$ cat src/rtl/jk_mod_counter_jk_cell.sv
// jk_cell: single-bit rising-edge JK flip-flop with asynchronous active-high reset.
// Ports: clk, rst (async, active-high), j, k (00 hold, 01 clear, 10 set, 11 toggle),
//        q (state), q_bar (~q).
module jk_cell (
  input  logic clk,
  input  logic rst,
  input  logic j,
  input  logic k,
  output logic q,
  output logic q_bar
);

  logic state_q;
  logic state_d;

  always_comb begin
    state_d = state_q;
    unique case ({j, k})
      2'b00:   state_d = state_q;
      2'b01:   state_d = 1'b0;
      2'b10:   state_d = 1'b1;
      default: state_d = ~state_q;
    endcase
  end

  always_ff @(posedge clk or posedge rst) begin
    if (rst) begin
      state_q <= 1'b0;
    end else begin
      state_q <= state_d;
    end
  end

  assign q     = state_q;
  assign q_bar = ~state_q;

endmodule

$ cat src/rtl/jk_mod_counter.sv
// jk_mod_counter: modulo-MODULUS up/down counter built from WIDTH JK cells.
// Ports: clk, rst (async, active-high), clr_bar (sync clear, active-low), ld/d (sync load),
//        en/up (count enable/direction), q/q_bar (count), tc (comb terminal count), wrap (registered pulse).
module jk_mod_counter #(
  parameter int WIDTH   = 4,
  parameter int MODULUS = 2 ** WIDTH
) (
  input  logic             clk,
  input  logic             rst,
  input  logic             clr_bar,
  input  logic             ld,
  input  logic [WIDTH-1:0] d,
  input  logic             en,
  input  logic             up,
  output logic [WIDTH-1:0] q,
  output logic [WIDTH-1:0] q_bar,
  output logic             tc,
  output logic             wrap
);

  localparam logic [WIDTH-1:0] MAXV = WIDTH'(MODULUS - 1);
  // One extra bit so the ">= MAXV" test never degenerates into a constant
  // comparison when MODULUS == 2**WIDTH.
  localparam logic [WIDTH:0]   MAXV_W = {1'b0, MAXV};

  if (MODULUS < 2 || MODULUS > 2 ** WIDTH) begin : g_bad_modulus
    $error("jk_mod_counter: MODULUS must be in 2..2**WIDTH");
  end

  logic [WIDTH-1:0] nxt_d;
  logic             wrap_d;
  logic             wrap_q;
  logic             at_top;
  logic             at_zero;

  // Loaded values above MAXV count as "at top", so an up-count wraps them to 0.
  assign at_top  = ({1'b0, q} >= MAXV_W);
  assign at_zero = (q == '0);

  always_comb begin
    nxt_d  = q;
    wrap_d = 1'b0;
    if (!clr_bar) begin
      nxt_d = '0;
    end else if (ld) begin
      nxt_d = d;
    end else if (en) begin
      if (up) begin
        if (at_top) begin
          nxt_d  = '0;
          wrap_d = 1'b1;
        end else begin
          nxt_d = q + 1'b1;
        end
      end else begin
        if (at_zero) begin
          nxt_d  = MAXV;
          wrap_d = 1'b1;
        end else begin
          nxt_d = q - 1'b1;
        end
      end
    end
  end

  // Each cell is driven in set/reset form so it simply captures nxt_d.
  for (genvar i = 0; i < WIDTH; i++) begin : g_cell
    jk_cell u_cell (
      .clk   (clk),
      .rst   (rst),
      .j     (nxt_d[i]),
      .k     (~nxt_d[i]),
      .q     (q[i]),
      .q_bar (q_bar[i])
    );
  end

  always_ff @(posedge clk or posedge rst) begin
    if (rst) begin
      wrap_q <= 1'b0;
    end else begin
      wrap_q <= wrap_d;
    end
  end

  assign wrap = wrap_q;
  assign tc   = en & (up ? at_top : at_zero);

endmodule

$ cat config.mk
export PLATFORM = asap7
export DESIGN_NAME = jk_mod_counter
export DESIGN_NICKNAME = d
export VERILOG_FILES = /design/src/rtl/jk_mod_counter_jk_cell.sv /design/src/rtl/jk_mod_counter.sv
export SDC_FILE = /design/constraint.sdc
export NUM_CORES = 1
export LEC_CHECK = 0
export BUFFER_PORTS_ARGS = -buffer_cell BUFx2_ASAP7_75t_R
export CAP_MARGIN = 10
export CORE_MARGIN = 2
export CORE_UTILIZATION = 40
export CORNER = BC
export CTS_BUF_LIST = BUFx8_ASAP7_75t_R
export DETAILED_ROUTE_END_ITERATION = 6
export PLACE_DENSITY = 0.68
export SLEW_MARGIN = 25
export SYNTH_ARGS = -nofsm -noshare
export SYNTH_HDL_FRONTEND = slang
export SYNTH_SLANG_ARGS = --single-unit
$ cat constraint.sdc
# times in ps, capacitances in fF
create_clock -name clk -period 260 [get_ports clk]
set_input_delay 52 -clock clk [delete_from_list [all_inputs] [get_ports clk]]
set_output_delay 52 -clock clk [all_outputs]
set_load 2 [all_outputs]
Word-level counts from Yosys, hierarchy flattened
Index checks and enable logic that the tools add are counted.
- bits in registers: 5
- word-level logic and storage cells: 47
- memory bits (writable): 0
- bits in latches: 0
- ROM bits: 0
- output and inout port bits: 10
- memories: 0
- multiply operators: 0
- order comparisons: 1
- reductions and logical operators: 5
- mux-type cells: 17
- eq/ne operators: 8
- add/subtract/negate cells: 2
- divide/modulo/power cells: 0
- shifts and indexed selects: 0
- bitwise logic cells: 9
- operators with widths (cell ; number):
    2-to-1 mux 4 bit ; 6
    case mux 1 bit (3 select lines) ; 4
    == test 2 x 1 -> 1 bit, second input constant ; 4
    == test 2 bit, second input constant ; 4
    logical NOT 2 bit ; 4
    NOT 1 bit ; 8
    2-to-1 mux 1 bit ; 7
    adder 4 x 1 -> 4 bit, second input constant ; 1
    >= comparator 4 bit, second input constant ; 1
    logical NOT 4 bit ; 1
    subtractor 4 x 1 -> 4 bit, second input constant ; 1
    AND 1 bit ; 1

Depth between registers and ports, before layout
Gate-level depths: netlist (run 1).
- word-level depth: 9
- depth in mapped cells: 5
- gate-level depth less buffers: 4

Hierarchy
From an unflattened synthesis (run 1), not the netlist that was laid out.
- cell total of the unflattened synthesis: 73
- area total of the unflattened synthesis: 8.369 um^2
- modules (own cells, without submodules) (module ; times used ; sequential area each (um^2) ; area each (um^2) ; cells each):
    jk_mod_counter ; 1 ; 0.379 ; 5.161 ; 49
    jk_cell ; 4 ; 0.379 ; 0.802 ; 6

Worst setup path after synthesis (run 1)
No wires, ideal clock.
- path type: reg2out
- start: reg g_cell[1].u_cell.state_q
- end: out tc
- arrival: 112.5 ps
- path buffers: 0
- setup slack: 95.5 ps
- stages on the path, launching flop included: 3
- cell sequence: DFFASRHQNx1 -> AND5x1 -> OA21x2
- cells in the longest elaborated chain, start to end: 3
- elaborated cells on any way between the ends: 4
- ends and longest elaborated chain (item ; RTL line ; RTL):
    start, declared ; jk_mod_counter_jk_cell.sv:13 ; logic state_q;
    start signal, assigned ; jk_mod_counter_jk_cell.sv:30 ; state_q <= state_d;
    >= comparator 4 bit or logical NOT 4 bit (tied branches) ; jk_mod_counter.sv:37, jk_mod_counter.sv:38 ;
    2-to-1 mux 1 bit * ; jk_mod_counter.sv:87 ; assign tc = en & (up ? at_top : at_zero);
    AND 1 bit * ; jk_mod_counter.sv:87 ;
    end, declared ; jk_mod_counter.sv:17 ; output logic tc,
Every way passes the cells marked *; elsewhere a longest branch is shown, timed or not.

Worst setup path after layout (run 1)
- start: reg g_cell[0].u_cell.state_q
- end: out tc
- cells in the longest elaborated chain, start to end: 3
- elaborated cells on any way between the ends: 4
- ends and longest elaborated chain (item ; RTL line):
    start, declared ; jk_mod_counter_jk_cell.sv:13
    start signal, assigned ; jk_mod_counter_jk_cell.sv:30
    >= comparator 4 bit or logical NOT 4 bit (tied branches) ; jk_mod_counter.sv:37, jk_mod_counter.sv:38
    2-to-1 mux 1 bit * ; jk_mod_counter.sv:87
    AND 1 bit * ; jk_mod_counter.sv:87
Marked as above.

==> results of run 1 <==
[logic make-up after synthesis]
| family | after synthesis |
|---|---|
| AOI/OAI and AO/OA | 7 |
| and+or+nand+nor | 19 |
| DFF | 5 |
| buffers and inverters | 18 |
| xor gates and xnor gates | 3 |
| other | 1 |
[metal layers]
| layer | vias up | part of all wire [%] |
|---|---|---|
| M5 | 0 | 7.6 |
| M7 | - | 0 |
| M1 | 199 | - |
| M6 | 0 | 0 |
| M2 | 249 | 41 |
| M4 | 12 | 9.7 |
| M3 | 36 | 42 |
[final timing paths]
path                                    start                 end  slack, ps  depth (start not counted)
setup / recovery           g_cell[0].u_cell.q                  tc         34                          4
hold / removal                            rst  g_cell[0].u_cell.q         25                          2
setup reg to reg           g_cell[0].u_cell.q  g_cell[1].u_cell.q         94                          4
hold reg to reg            g_cell[3].u_cell.q  g_cell[3].u_cell.q         68                          2
max in group asynchronous                 rst                wrap        226                          2
min in group clk                         d[2]  g_cell[2].u_cell.q         37                          2
[Yosys cell counts, drive strengths merged]
cell / number
AO21: 1
AND5: 2
AO211: 1
AND2: 6
DFFASRHQN: 5
XNOR2: 2
XOR2: 1
NAND2: 1
AND4: 2
OR2: 1
AND3: 3
OR4: 2
INV: 9
AO221: 1
BUF: 9
OA211: 2
TIEHI: 1
OA21: 1
NOR2: 2
AO32: 1
[layout make-up]
class | instances | area share (%)
multi-input combinational | 29 | 38.0
sequential | 5 | 21.8
timing repair buffer | 19 | 15.9
tap | 28 | 9.38
clock buffer | 3 | 6.03
inverter | 9 | 5.86
tie | 5 | 2.51
clock inverter | 1 | 0.503
[through the flow]
step	utilization (%)	power, mW
floorplan	-	0.0520
global placement	54.6	0.0588
finish	58.4	0.124
global route	58.4	0.129
detailed placement	54.6	0.0588
CTS	58.4	0.125
[registers in the layout, indices dropped and copies added (netlist names)]
name,flops
g_cell.u_cell.q,4
wrap,1
[critical path: stages (launching register included)]
cell and delay [ps]:
DFFASRHQNx1 72, NOR2x2 14, AND4x1 24, OA21x2 17, BUFx2 15
[power by group]
part / total [mW] / internal (mW) / switching (mW)
Clock: 0.0663 / 0.0527 / 0.0136
Sequential: 0.0275 / 0.0223 / 0.00524
Combinational: 0.0306 / 0.0167 / 0.0139
==> impl_results.md, run 1 <==
* Post-CTS Hold Fix Bufs at 0
* Worst Clk Skew at 0.406 ps
* RePlAce Congestion at 0.510
* Fin. Hold Viols at 0
* Setup Fix Bufs, Post-CTS at 0
* # setup viols final at 0
* WL M2 at 59 um
* Wire length on M3 at 60 um
* DR vias/cell at around 5
* Area after DPL at 8.14 um^2
* Routing usage on M4 at 1.11%
* Initial DRT Pass Iterations at 2
* Max Clk Rate at 4430 MHz
* Seq/Total Area, Yosys at between 20% and 30%
* Flops & latches, synth at 5
* ANT cells at 0
* PostCTS Resize Cnt at 0
* Adder-cell area share of the yosys netlist at 0%
* Status: complete, no violations
* GRT Max-Usage Layer: M2
* Fin nets at 82
* Worst vdd ir at about 3.7 mV
* CP Capture Type: primary output
* Post-route DRC at 0
* Peak fanout along the critical path at 8
* Yosys warns at 1
* Number of global-route vias before repair at 489
* Worst hold slack at 25.2 ps
* Final instance area at 8.70 um^2
* WL/cell at 1.45 um
* LEAKAGE at 4.73 nW
* CTS tree: done
* Share of layout cells above drive strength 1 at 60.6%
* Footprint of the multi-input gates at 3.31 um^2
* Rel. slew slack at 75.1%
* Die width at 8.03 um
* Register area at 1.90 um^2
* CP startpoint kind: register
* Clk Latency, worst-skew pair at between 30 and 40 ps
* Slew Limit Fails at 0
* Final ANT Viol Nets at 0
* Post-DP HPWL at 124 um
* Site Rows at 14
* # port buffers at 19
* Xor and xnor area share after synthesis at 7.87%
* CP required at between 200 and 250 ps
* Worst Tran Pin Value at 79.7 ps
* Global-route wire length before repair at 237 um
* Htree depth at 1
* Worst path arrival time at 174 ps
* Placed Cells at between 90 and 100
* CTS buffer count at 3
* Layout area overhead at 34.2%
* Vias at 496
* Critical path class: register to primary output
* Sinks on Clock Net at 5
* Mapped Cells at 53
* Post-Syn Area at roughly 6.5 um^2
* Clock transition at path regs at 7 ps
* Setup WS pre-CTS at 66.2 ps
* Unrepaired setup endpoints after global routing: false
* Setup_tns at 0 ps
* Clock Tree Buf Depth at 2
* Worst hold path class: primary input to async pin
* IO Count at 20
* Gr ovfl total at 0
* Complex-gate fraction of the synthesized area at between 10% and 20%
* Root Driver: BUFx8
* Maxcap violations at 0
* Die Y at between 8 and 9 um
* Yosys cell types at 28
* GRT Overall Usage at 2.94%
* Mean Syn Cell Area at 0.122 um^2
* Post-route insts no fill at a little under 100
* Synth top area cells: DFFASRHQNx1 (29%), BUFx2 (9.0%), AND2x2 (8.1%), AND5x1 (3.6%), AO211x2 (3.6%)
* Worst setup margin at 34.5 ps
* Post-synthesis simple-gate area fraction at between 20% and 30%
* M4 WL at 14 um
* M2 Usage GRT at 6.19%
* Synth top area share at between 20% and 30%
* Most common cell after layout, fill and taps aside: BUFx2
* GRT M3 Usage at 4.74%
* Initial Util at a little over two fifths
* Period Utilization, post-route at 86.7%
* Largest net degree at the start of global routing at 9
* Core area at 14.9 um^2
* DRT Wirelength at between 100 and 150 um
* Largest family of logic cells by synthesized area: simple AND/OR/NAND/NOR gates
* Die area at 64.4 um^2
* Post-synth top area cell: DFFASRHQNx1
* Pwr Density at 14300 nW/um^2
* First-iteration detailed-routing DRC count at 1
* Number of fill cells at 90
* Final period demand of the worst path at 226 ps
* Most frequent cells in the layout: BUFx2 (19), AND2x2 (6), INVx1 (5), DFFASRHQNx1 (5), TIEHIx1 (5)
Power figures use the tool's default switching activity.
==> inputs of run 2 (changes only) <==
--- a/config.mk
+++ b/config.mk
@@ -5,14 +5,14 @@
 export SDC_FILE = /design/constraint.sdc
 export NUM_CORES = 1
 export LEC_CHECK = 0
-export BUFFER_PORTS_ARGS = -buffer_cell BUFx2_ASAP7_75t_R
+export ABC_AREA = 1
 export CAP_MARGIN = 10
 export CORE_MARGIN = 2
 export CORE_UTILIZATION = 40
 export CORNER = BC
 export CTS_BUF_LIST = BUFx8_ASAP7_75t_R
 export DETAILED_ROUTE_END_ITERATION = 6
-export PLACE_DENSITY = 0.68
+export DONT_BUFFER_PORTS = 1
 export SLEW_MARGIN = 25
 export SYNTH_ARGS = -nofsm -noshare
 export SYNTH_HDL_FRONTEND = slang
==> run 2 against run 1 <==
Net effect: first-iteration DRC count grew to 22 times the previous value; register-to-register slack better by 8 ps; non-clock buffer count is 18 lower; routed wire length is 10% lower.
==> impl_results.md, run 2 <==
* Status: complete, no violations
* Site Rows at 15 (+1)
* Top-count cell post-synth: BUFx2
* Vias at 412 (-17%)
* Unrepaired setup endpoints after global routing: false
* RePlAce Congestion at 0.492 (-3.7%)
* Rel. slew slack at 79.1% (+4.0 points)
* PostCTS Resize Cnt at 0 (unchanged)
* Yosys cell types at 22 (-21%)
* Layout area overhead at 8.96%
* Worst hold slack at 13.4 ps (-11.8 ps)
* Synth top area cells: DFFASRHQNx1 (25%), OAI21x1 (12%), AOI21x1 (9.4%), BUFx2 (8.8%), NAND2x1 (5.8%)
* Synth cell count leaders: BUFx2 (9), OAI21x1 (8), INVx1 (7), AOI21x1 (6)
* Number of global-route vias before repair at 437 (-11%)
* Mean Syn Cell Area at 0.121 um^2 (-1.4%)
* Post-CTS Hold Fix Bufs at 0 (unchanged)
* Post-DP HPWL at 117 um (-5.3%)
* Worst path arrival time at 174 ps (about the same)
* Total Power at 0.120 mW (-3.3%)
* DRT Wirelength at 129 um (-10%)
* Clock transition at path regs at 7 ps (about the same)
* WL/cell at 1.45 um (-0.35%)
* Flops & latches, synth at 5 (unchanged)
* CP startpoint kind: register
* Placed Cells at 85 (-11%)
* Critical path class: register to primary output
* Worst r2r dst: g_cell[3].u_cell.q
* GRT Overall Usage at 2.53% (-0.42 points)
* # setup viols final at 0 (unchanged)
* Final ANT Viol Nets at 0 (unchanged)
* Crit. Startpoint: g_cell[1].u_cell.q
* Synth top area share at 25.3% (-3.9 points)
* CTS buffer count at 3 (unchanged)
* Post-synth ARST share at 100% (unchanged)
* Initial DRT Pass Iterations at 2 (unchanged)
* Core area at 17.3 um^2 (+16%)
* Post-synth top area cell: DFFASRHQNx1
* Maxcap violations at 0 (unchanged)
* # port buffers at 0 (-19)
* CTS tree: done
* Post-route DRC at 0 (unchanged)
* First-iteration detailed-routing DRC count at 22 (+21)
* Setup_tns at 0 ps (unchanged)
* Yosys warns at 1 (unchanged)
* Fin. Hold Viols at 0 (unchanged)
* Reg2reg path depth at 7 (+3)
* ANT cells at 0 (unchanged)
* Peak fanout along the critical path at 5 (-3)
* Worst Clk Skew at 0.397 ps (-0.00843 ps)
* Sinks on Clock Net at 5 (unchanged)
* Period Utilization, post-route at 86.9% (+0.13 points)
* Seq/Total Area, Yosys at 25.3% (-3.9 points)
* Critical R2R Launch: g_cell[0].u_cell.q
* Clk Latency, worst-skew pair at 31 ps (about the same)
* Die Y at 8.32 um (+3.7%)
* Max reg flops at 4 (unchanged)
* Global-route wire length before repair at 208 um (-12%)
* Final period demand of the worst path at 226 ps (+0.348 ps)
* LEAKAGE at 3.79 nW (-20%)
* Worst Tran Pin Value at 67.0 ps (-12.7 ps)
* Htree depth at 1 (unchanged)
* Root Driver: BUFx8
* Die area at 69.3 um^2 (+7.5%)
* Clock Tree Buf Depth at 2 (unchanged)
* Die width at 8.32 um (+3.7%)
* Share of layout cells above drive strength 1 at 27.1% (-33 points)
* Most frequent cells in the layout: INVx1 (8), OAI21x1 (8), AOI21x1 (6)
* Setup Fix Bufs, Post-CTS at 0 (unchanged)
* Reg-to-reg slack, setup at 102 ps (+8 ps)
* Most used DFF post-synth: DFFASRHQNx1
* Worst hold path class: primary input to async pin
* CP required at 208 ps (about the same)
* Post-Syn Area at 7.48 um^2 (+15%)
* Worst vdd ir at 3.05 mV (-17%)
* Area after DPL at 7.58 um^2 (-6.8%)
* Fin nets at 70 (-15%)
* Gr ovfl total at 0 (unchanged)
* Mapped Cells at 62 (+17%)
* Largest net degree at the start of global routing at 7 (-2)
* Initial Util at 43.3% (-0.25 points)
* IO Count at 20 (unchanged)
* Post-route insts no fill at 89 (-10%)
* Final instance area at 8.15 um^2 (-6.4%)
* Max Clk Rate at 4430 MHz (-0.15%)
* Pwr Density at 14800 nW/um^2 (+3.2%)
* Slew Limit Fails at 0 (unchanged)
* DR vias/cell at 4.63 (-7.6%)
* CP Capture Type: primary output
## run 2: how the worst max path moves through the flow
stage,to,depth (start not counted)
floorplan,tc,6
global placement,tc,6
detailed placement,tc,6
CTS,tc,6
global route,tc,6
finish,tc,6
## run 2: metrics by stage
step	util [%]	setup slack, ps
after floorplan	-	80.0
after global placement	43.9	64.7
after detailed placement	43.9	64.4
after CTS	47.2	31.0
after global routing	47.2	25.5
final	47.2	34.1
## run 2: cell type report
type / instances / area (um^2)
multi-input combinational: 33 / 3.88
inverter: 11 / 0.627
fill: 109 / 9.13
clock buffer: 3 / 0.525
tie: 5 / 0.219
sequential: 5 / 1.90
timing repair buffer: 1 / 0.0875
tap: 30 / 0.875
clock inverter: 1 / 0.0437
## run 2: critical path, stage by stage, from the launching register on
cell         delay, ps
DFFASRHQNx1         66
NAND2x2             22
NOR2x2              11
NAND2x1              8
INVx1                9
OAI21x1             13
INVx1               12
## run 2: per-layer routing
| metal | track usage, % | wire (um) | up-vias |
|---|---|---|---|
| M7 | 0 | 0 | - |
| M2 | 4.30 | 45 | 206 |
| M4 | 2.64 | 22 | 16 |
| M3 | 4.03 | 48 | 23 |
| M6 | 0 | 0 | 0 |
| M5 | 1.76 | 12 | 0 |
| M1 | - | - | 167 |
## run 2: power by group
group	switching (mW)	total, mW	leakage [nW]	internal (mW)
Sequential	0.00536	0.0279	0.542	0.0225
Combinational	0.0156	0.0258	2.78	0.0102
Clock	0.0139	0.0666	0.473	0.0527
Total	0.0349	0.120	3.79	0.0854
## run 2: logic make-up (layout without fill, tap and decap cells)
kind of cell | count (synthesis) | count (layout) | synth area share [%]
xor gates and xnor gates | 2 | 2 | 4.48
buffers and inverters | 23 | 16 | 22.2
AOI/OAI and AO/OA | 16 | 16 | 24.6
and+or+nand+nor | 15 | 15 | 22.8
other | 1 | 5 | 0.585
DFF | 5 | 5 | 25.3
==> inputs of run 3 (changes only) <==
==> constraint.sdc (replaced) <==
# times in ps, capacitances in fF
create_clock -name clk -period 220 [get_ports clk]
set_input_delay 44 -clock clk [delete_from_list [all_inputs] [get_ports clk]]
set_output_delay 44 -clock clk [all_outputs]
set_load 2 [all_outputs]
==> run 3 against run 2 <==
Net effect: register-to-register slack got worse by 44 ps; die area stayed put; final cell count grew 2.2%; combinational power increased by 33%; sequential share of layout area shrank 0.49 points; critical path type unchanged; highest routed layer unchanged.
==> impl_results.md, run 3 (same netlist as run 2, synthesis figures left out) <==
* CP max-delay cell: DFFASRHQNx1
* CP required at 176 ps (-32 ps)
* CP dominant cell by count: INVx1
* # port buffers at 0 (unchanged)
* Vias at 423 (+2.7%)
* Worst vdd ir at 2.90 mV (-5.0%)
* Htree depth at 1 (unchanged)
* GRT M3 Usage at 4.08% (+0.045 points)
* Critical R2R Launch: g_cell[0].u_cell.q
* WL/cell at 1.42 um (-2.2%)
* Reg2reg path depth at 6 (-1)
* Final instance area at 8.33 um^2 (+2.1%)
* Wire length on M3 at 51 um (+6.3%)
* Worst hold path class: primary input to async pin
* Site Rows at 15 (unchanged)
* CP Capture Type: primary output
* Layout Utilization at 48.2% (+1.0 points)
* Post-route DRC at 0 (unchanged)
* Largest net degree at the start of global routing at 7 (unchanged)
* Area after DPL at 7.76 um^2 (+2.3%)
* Slew Limit Fails at 0 (unchanged)
* CP delay by family, top: flip-flops
* DRT Wirelength at 129 um (unchanged)
* CTS buffer count at 3 (unchanged)
* Die width at 8.32 um (unchanged)
* Total Power at 0.143 mW (+19%)
* Most frequent cells in the layout: INVx1 (8), OAI21x1 (8), AOI21x1 (6)
* Setup_tns at 0 ps (unchanged)
* GRT Max-Usage Layer: M2
* CTS tree: done
* Initial DRT Pass Iterations at 2 (unchanged)
* Worst r2r dst: g_cell[3].u_cell.q
* First-iteration detailed-routing DRC count at 1 (-95%)
* Pwr Density at 17200 nW/um^2 (+17%)
* PostCTS Resize Cnt at 0 (unchanged)
* Root Driver: BUFx8
* Critical path class: register to primary output
* Setup Fix Bufs, Post-CTS at 0 (unchanged)
* WP buf/inv at 2 (unchanged)
* Routing usage on M4 at 3.12% (+0.48 points)
* M2 Usage GRT at 4.15% (-0.16 points)
* Final period demand of the worst path at 207 ps
* Worst Tran Pin Value at 57.3 ps (-9.71 ps)
* Number of global-route vias before repair at 441 (+0.92%)
* Worst setup margin at 12.6 ps (-21.5 ps)
* LEAKAGE at 3.98 nW (+5.0%)
* Initial Util at 43.3% (unchanged)
* Clk Latency, worst-skew pair at 31 ps (about the same)
* Period Utilization, post-route at 94.3%
* Post-DP HPWL at 120 um (+2.2%)
* Core area at 17.3 um^2 (unchanged)
* Max reg flops at 4 (unchanged)
* Post-CTS Hold Fix Bufs at 0 (unchanged)
* Placed Cells at 87 (+2.4%)
* Setup WS pre-CTS at 43.8 ps (-20.6 ps)
* Clock Tree Buf Depth at 2 (unchanged)
* Maxcap violations at 0 (unchanged)
* CP startpoint kind: register
* Unrepaired setup endpoints after global routing: false
* Worst Clk Skew at 0.376 ps (-0.0217 ps)
* # setup viols final at 0 (unchanged)
* Fin. Hold Viols at 0 (unchanged)
* Sinks on Clock Net at 5 (unchanged)
* Final ANT Viol Nets at 0 (unchanged)
* Worst path arrival time at 163 ps (-11 ps)
* Worst hold slack at 5.35 ps (-8.08 ps)
* M4 WL at 28 um (+27%)
* Clock transition at path regs at 7 ps (about the same)
* ANT cells at 0 (unchanged)
* Fin nets at 72 (+2.9%)
* DR vias/cell at 4.65 (+0.41%)
* GRT Overall Usage at 2.49% (-0.041 points)
* Die Y at 8.32 um (unchanged)
* Status: complete, no violations
* Max Clk Rate at 4820 MHz
* Max incr delay on CP at 62 ps (-4 ps)
* Share of layout cells above drive strength 1 at 29.5% (+2.4 points)
* Crit. Startpoint: g_cell[0].u_cell.q
* Global-route wire length before repair at 214 um (+2.9%)
* Peak fanout along the critical path at 5 (unchanged)
* CP cell instances: NAND2x2 -> NOR2x2 -> NAND2x1 -> INVx1 -> OAI21x1 -> INVx1
* Rel. slew slack at 82.1% (+3.0 points)
* IO Count at 20 (unchanged)
* Post-route insts no fill at 91 (+2.2%)
* Gr ovfl total at 0 (unchanged)
* WL M2 at 38 um (-16%)
* Layout area overhead at 11.3%
* RePlAce Congestion at 0.495 (+0.77%)
* Die area at 69.3 um^2 (unchanged)
* Reg-to-reg slack, setup at 58 ps (-44 ps)
==> run 3: final cells by class <==
class / count / area [um^2]
Fill cell: 110 / 8.95
Multi-Input combinational cell: 33 / 3.88
Sequential cell: 5 / 1.90
Tap cell: 30 / 0.875
Inverter: 11 / 0.627
Clock buffer: 3 / 0.525
Timing Repair Buffer: 3 / 0.262
Tie cell: 5 / 0.219
Clock inverter: 1 / 0.0437
==> run 3: worst reg2reg max path, delay by kind of cell, from the launching register on <==
family | cells | stage delay [ps]
AOI/OAI and AO/OA | 3 | 29
buffers and inverters | 1 | 29
DFF | 1 | 62
and+or+nand+nor | 2 | 28
==> run 3: power breakdown <==
group / total, mW / internal, mW / switching [mW]
sequential: 0.0308 / 0.0266 / 0.00426
clock: 0.0780 / 0.0623 / 0.0158
combinational: 0.0344 / 0.0134 / 0.0210
total: 0.143 / 0.102 / 0.0410
==> run 3: how the worst max path moves through the flow <==
stage | cells after the start | slack [ps] | end
global placement | 6 | 44 | tc
CTS | 6 | 11 | tc
detailed placement | 4 | 44 | tc
finish | 6 | 13 | tc
floorplan | 6 | 48 | tc
global route | 6 | 5 | tc
==> run 3: routing by layer <==
metal  vias up  part of all wire (%)
M1         171                     -
M2         213                    29
M3          29                    40
M4          10                    22
M5           0                   7.8
M6           0                     0
M7           -                     0
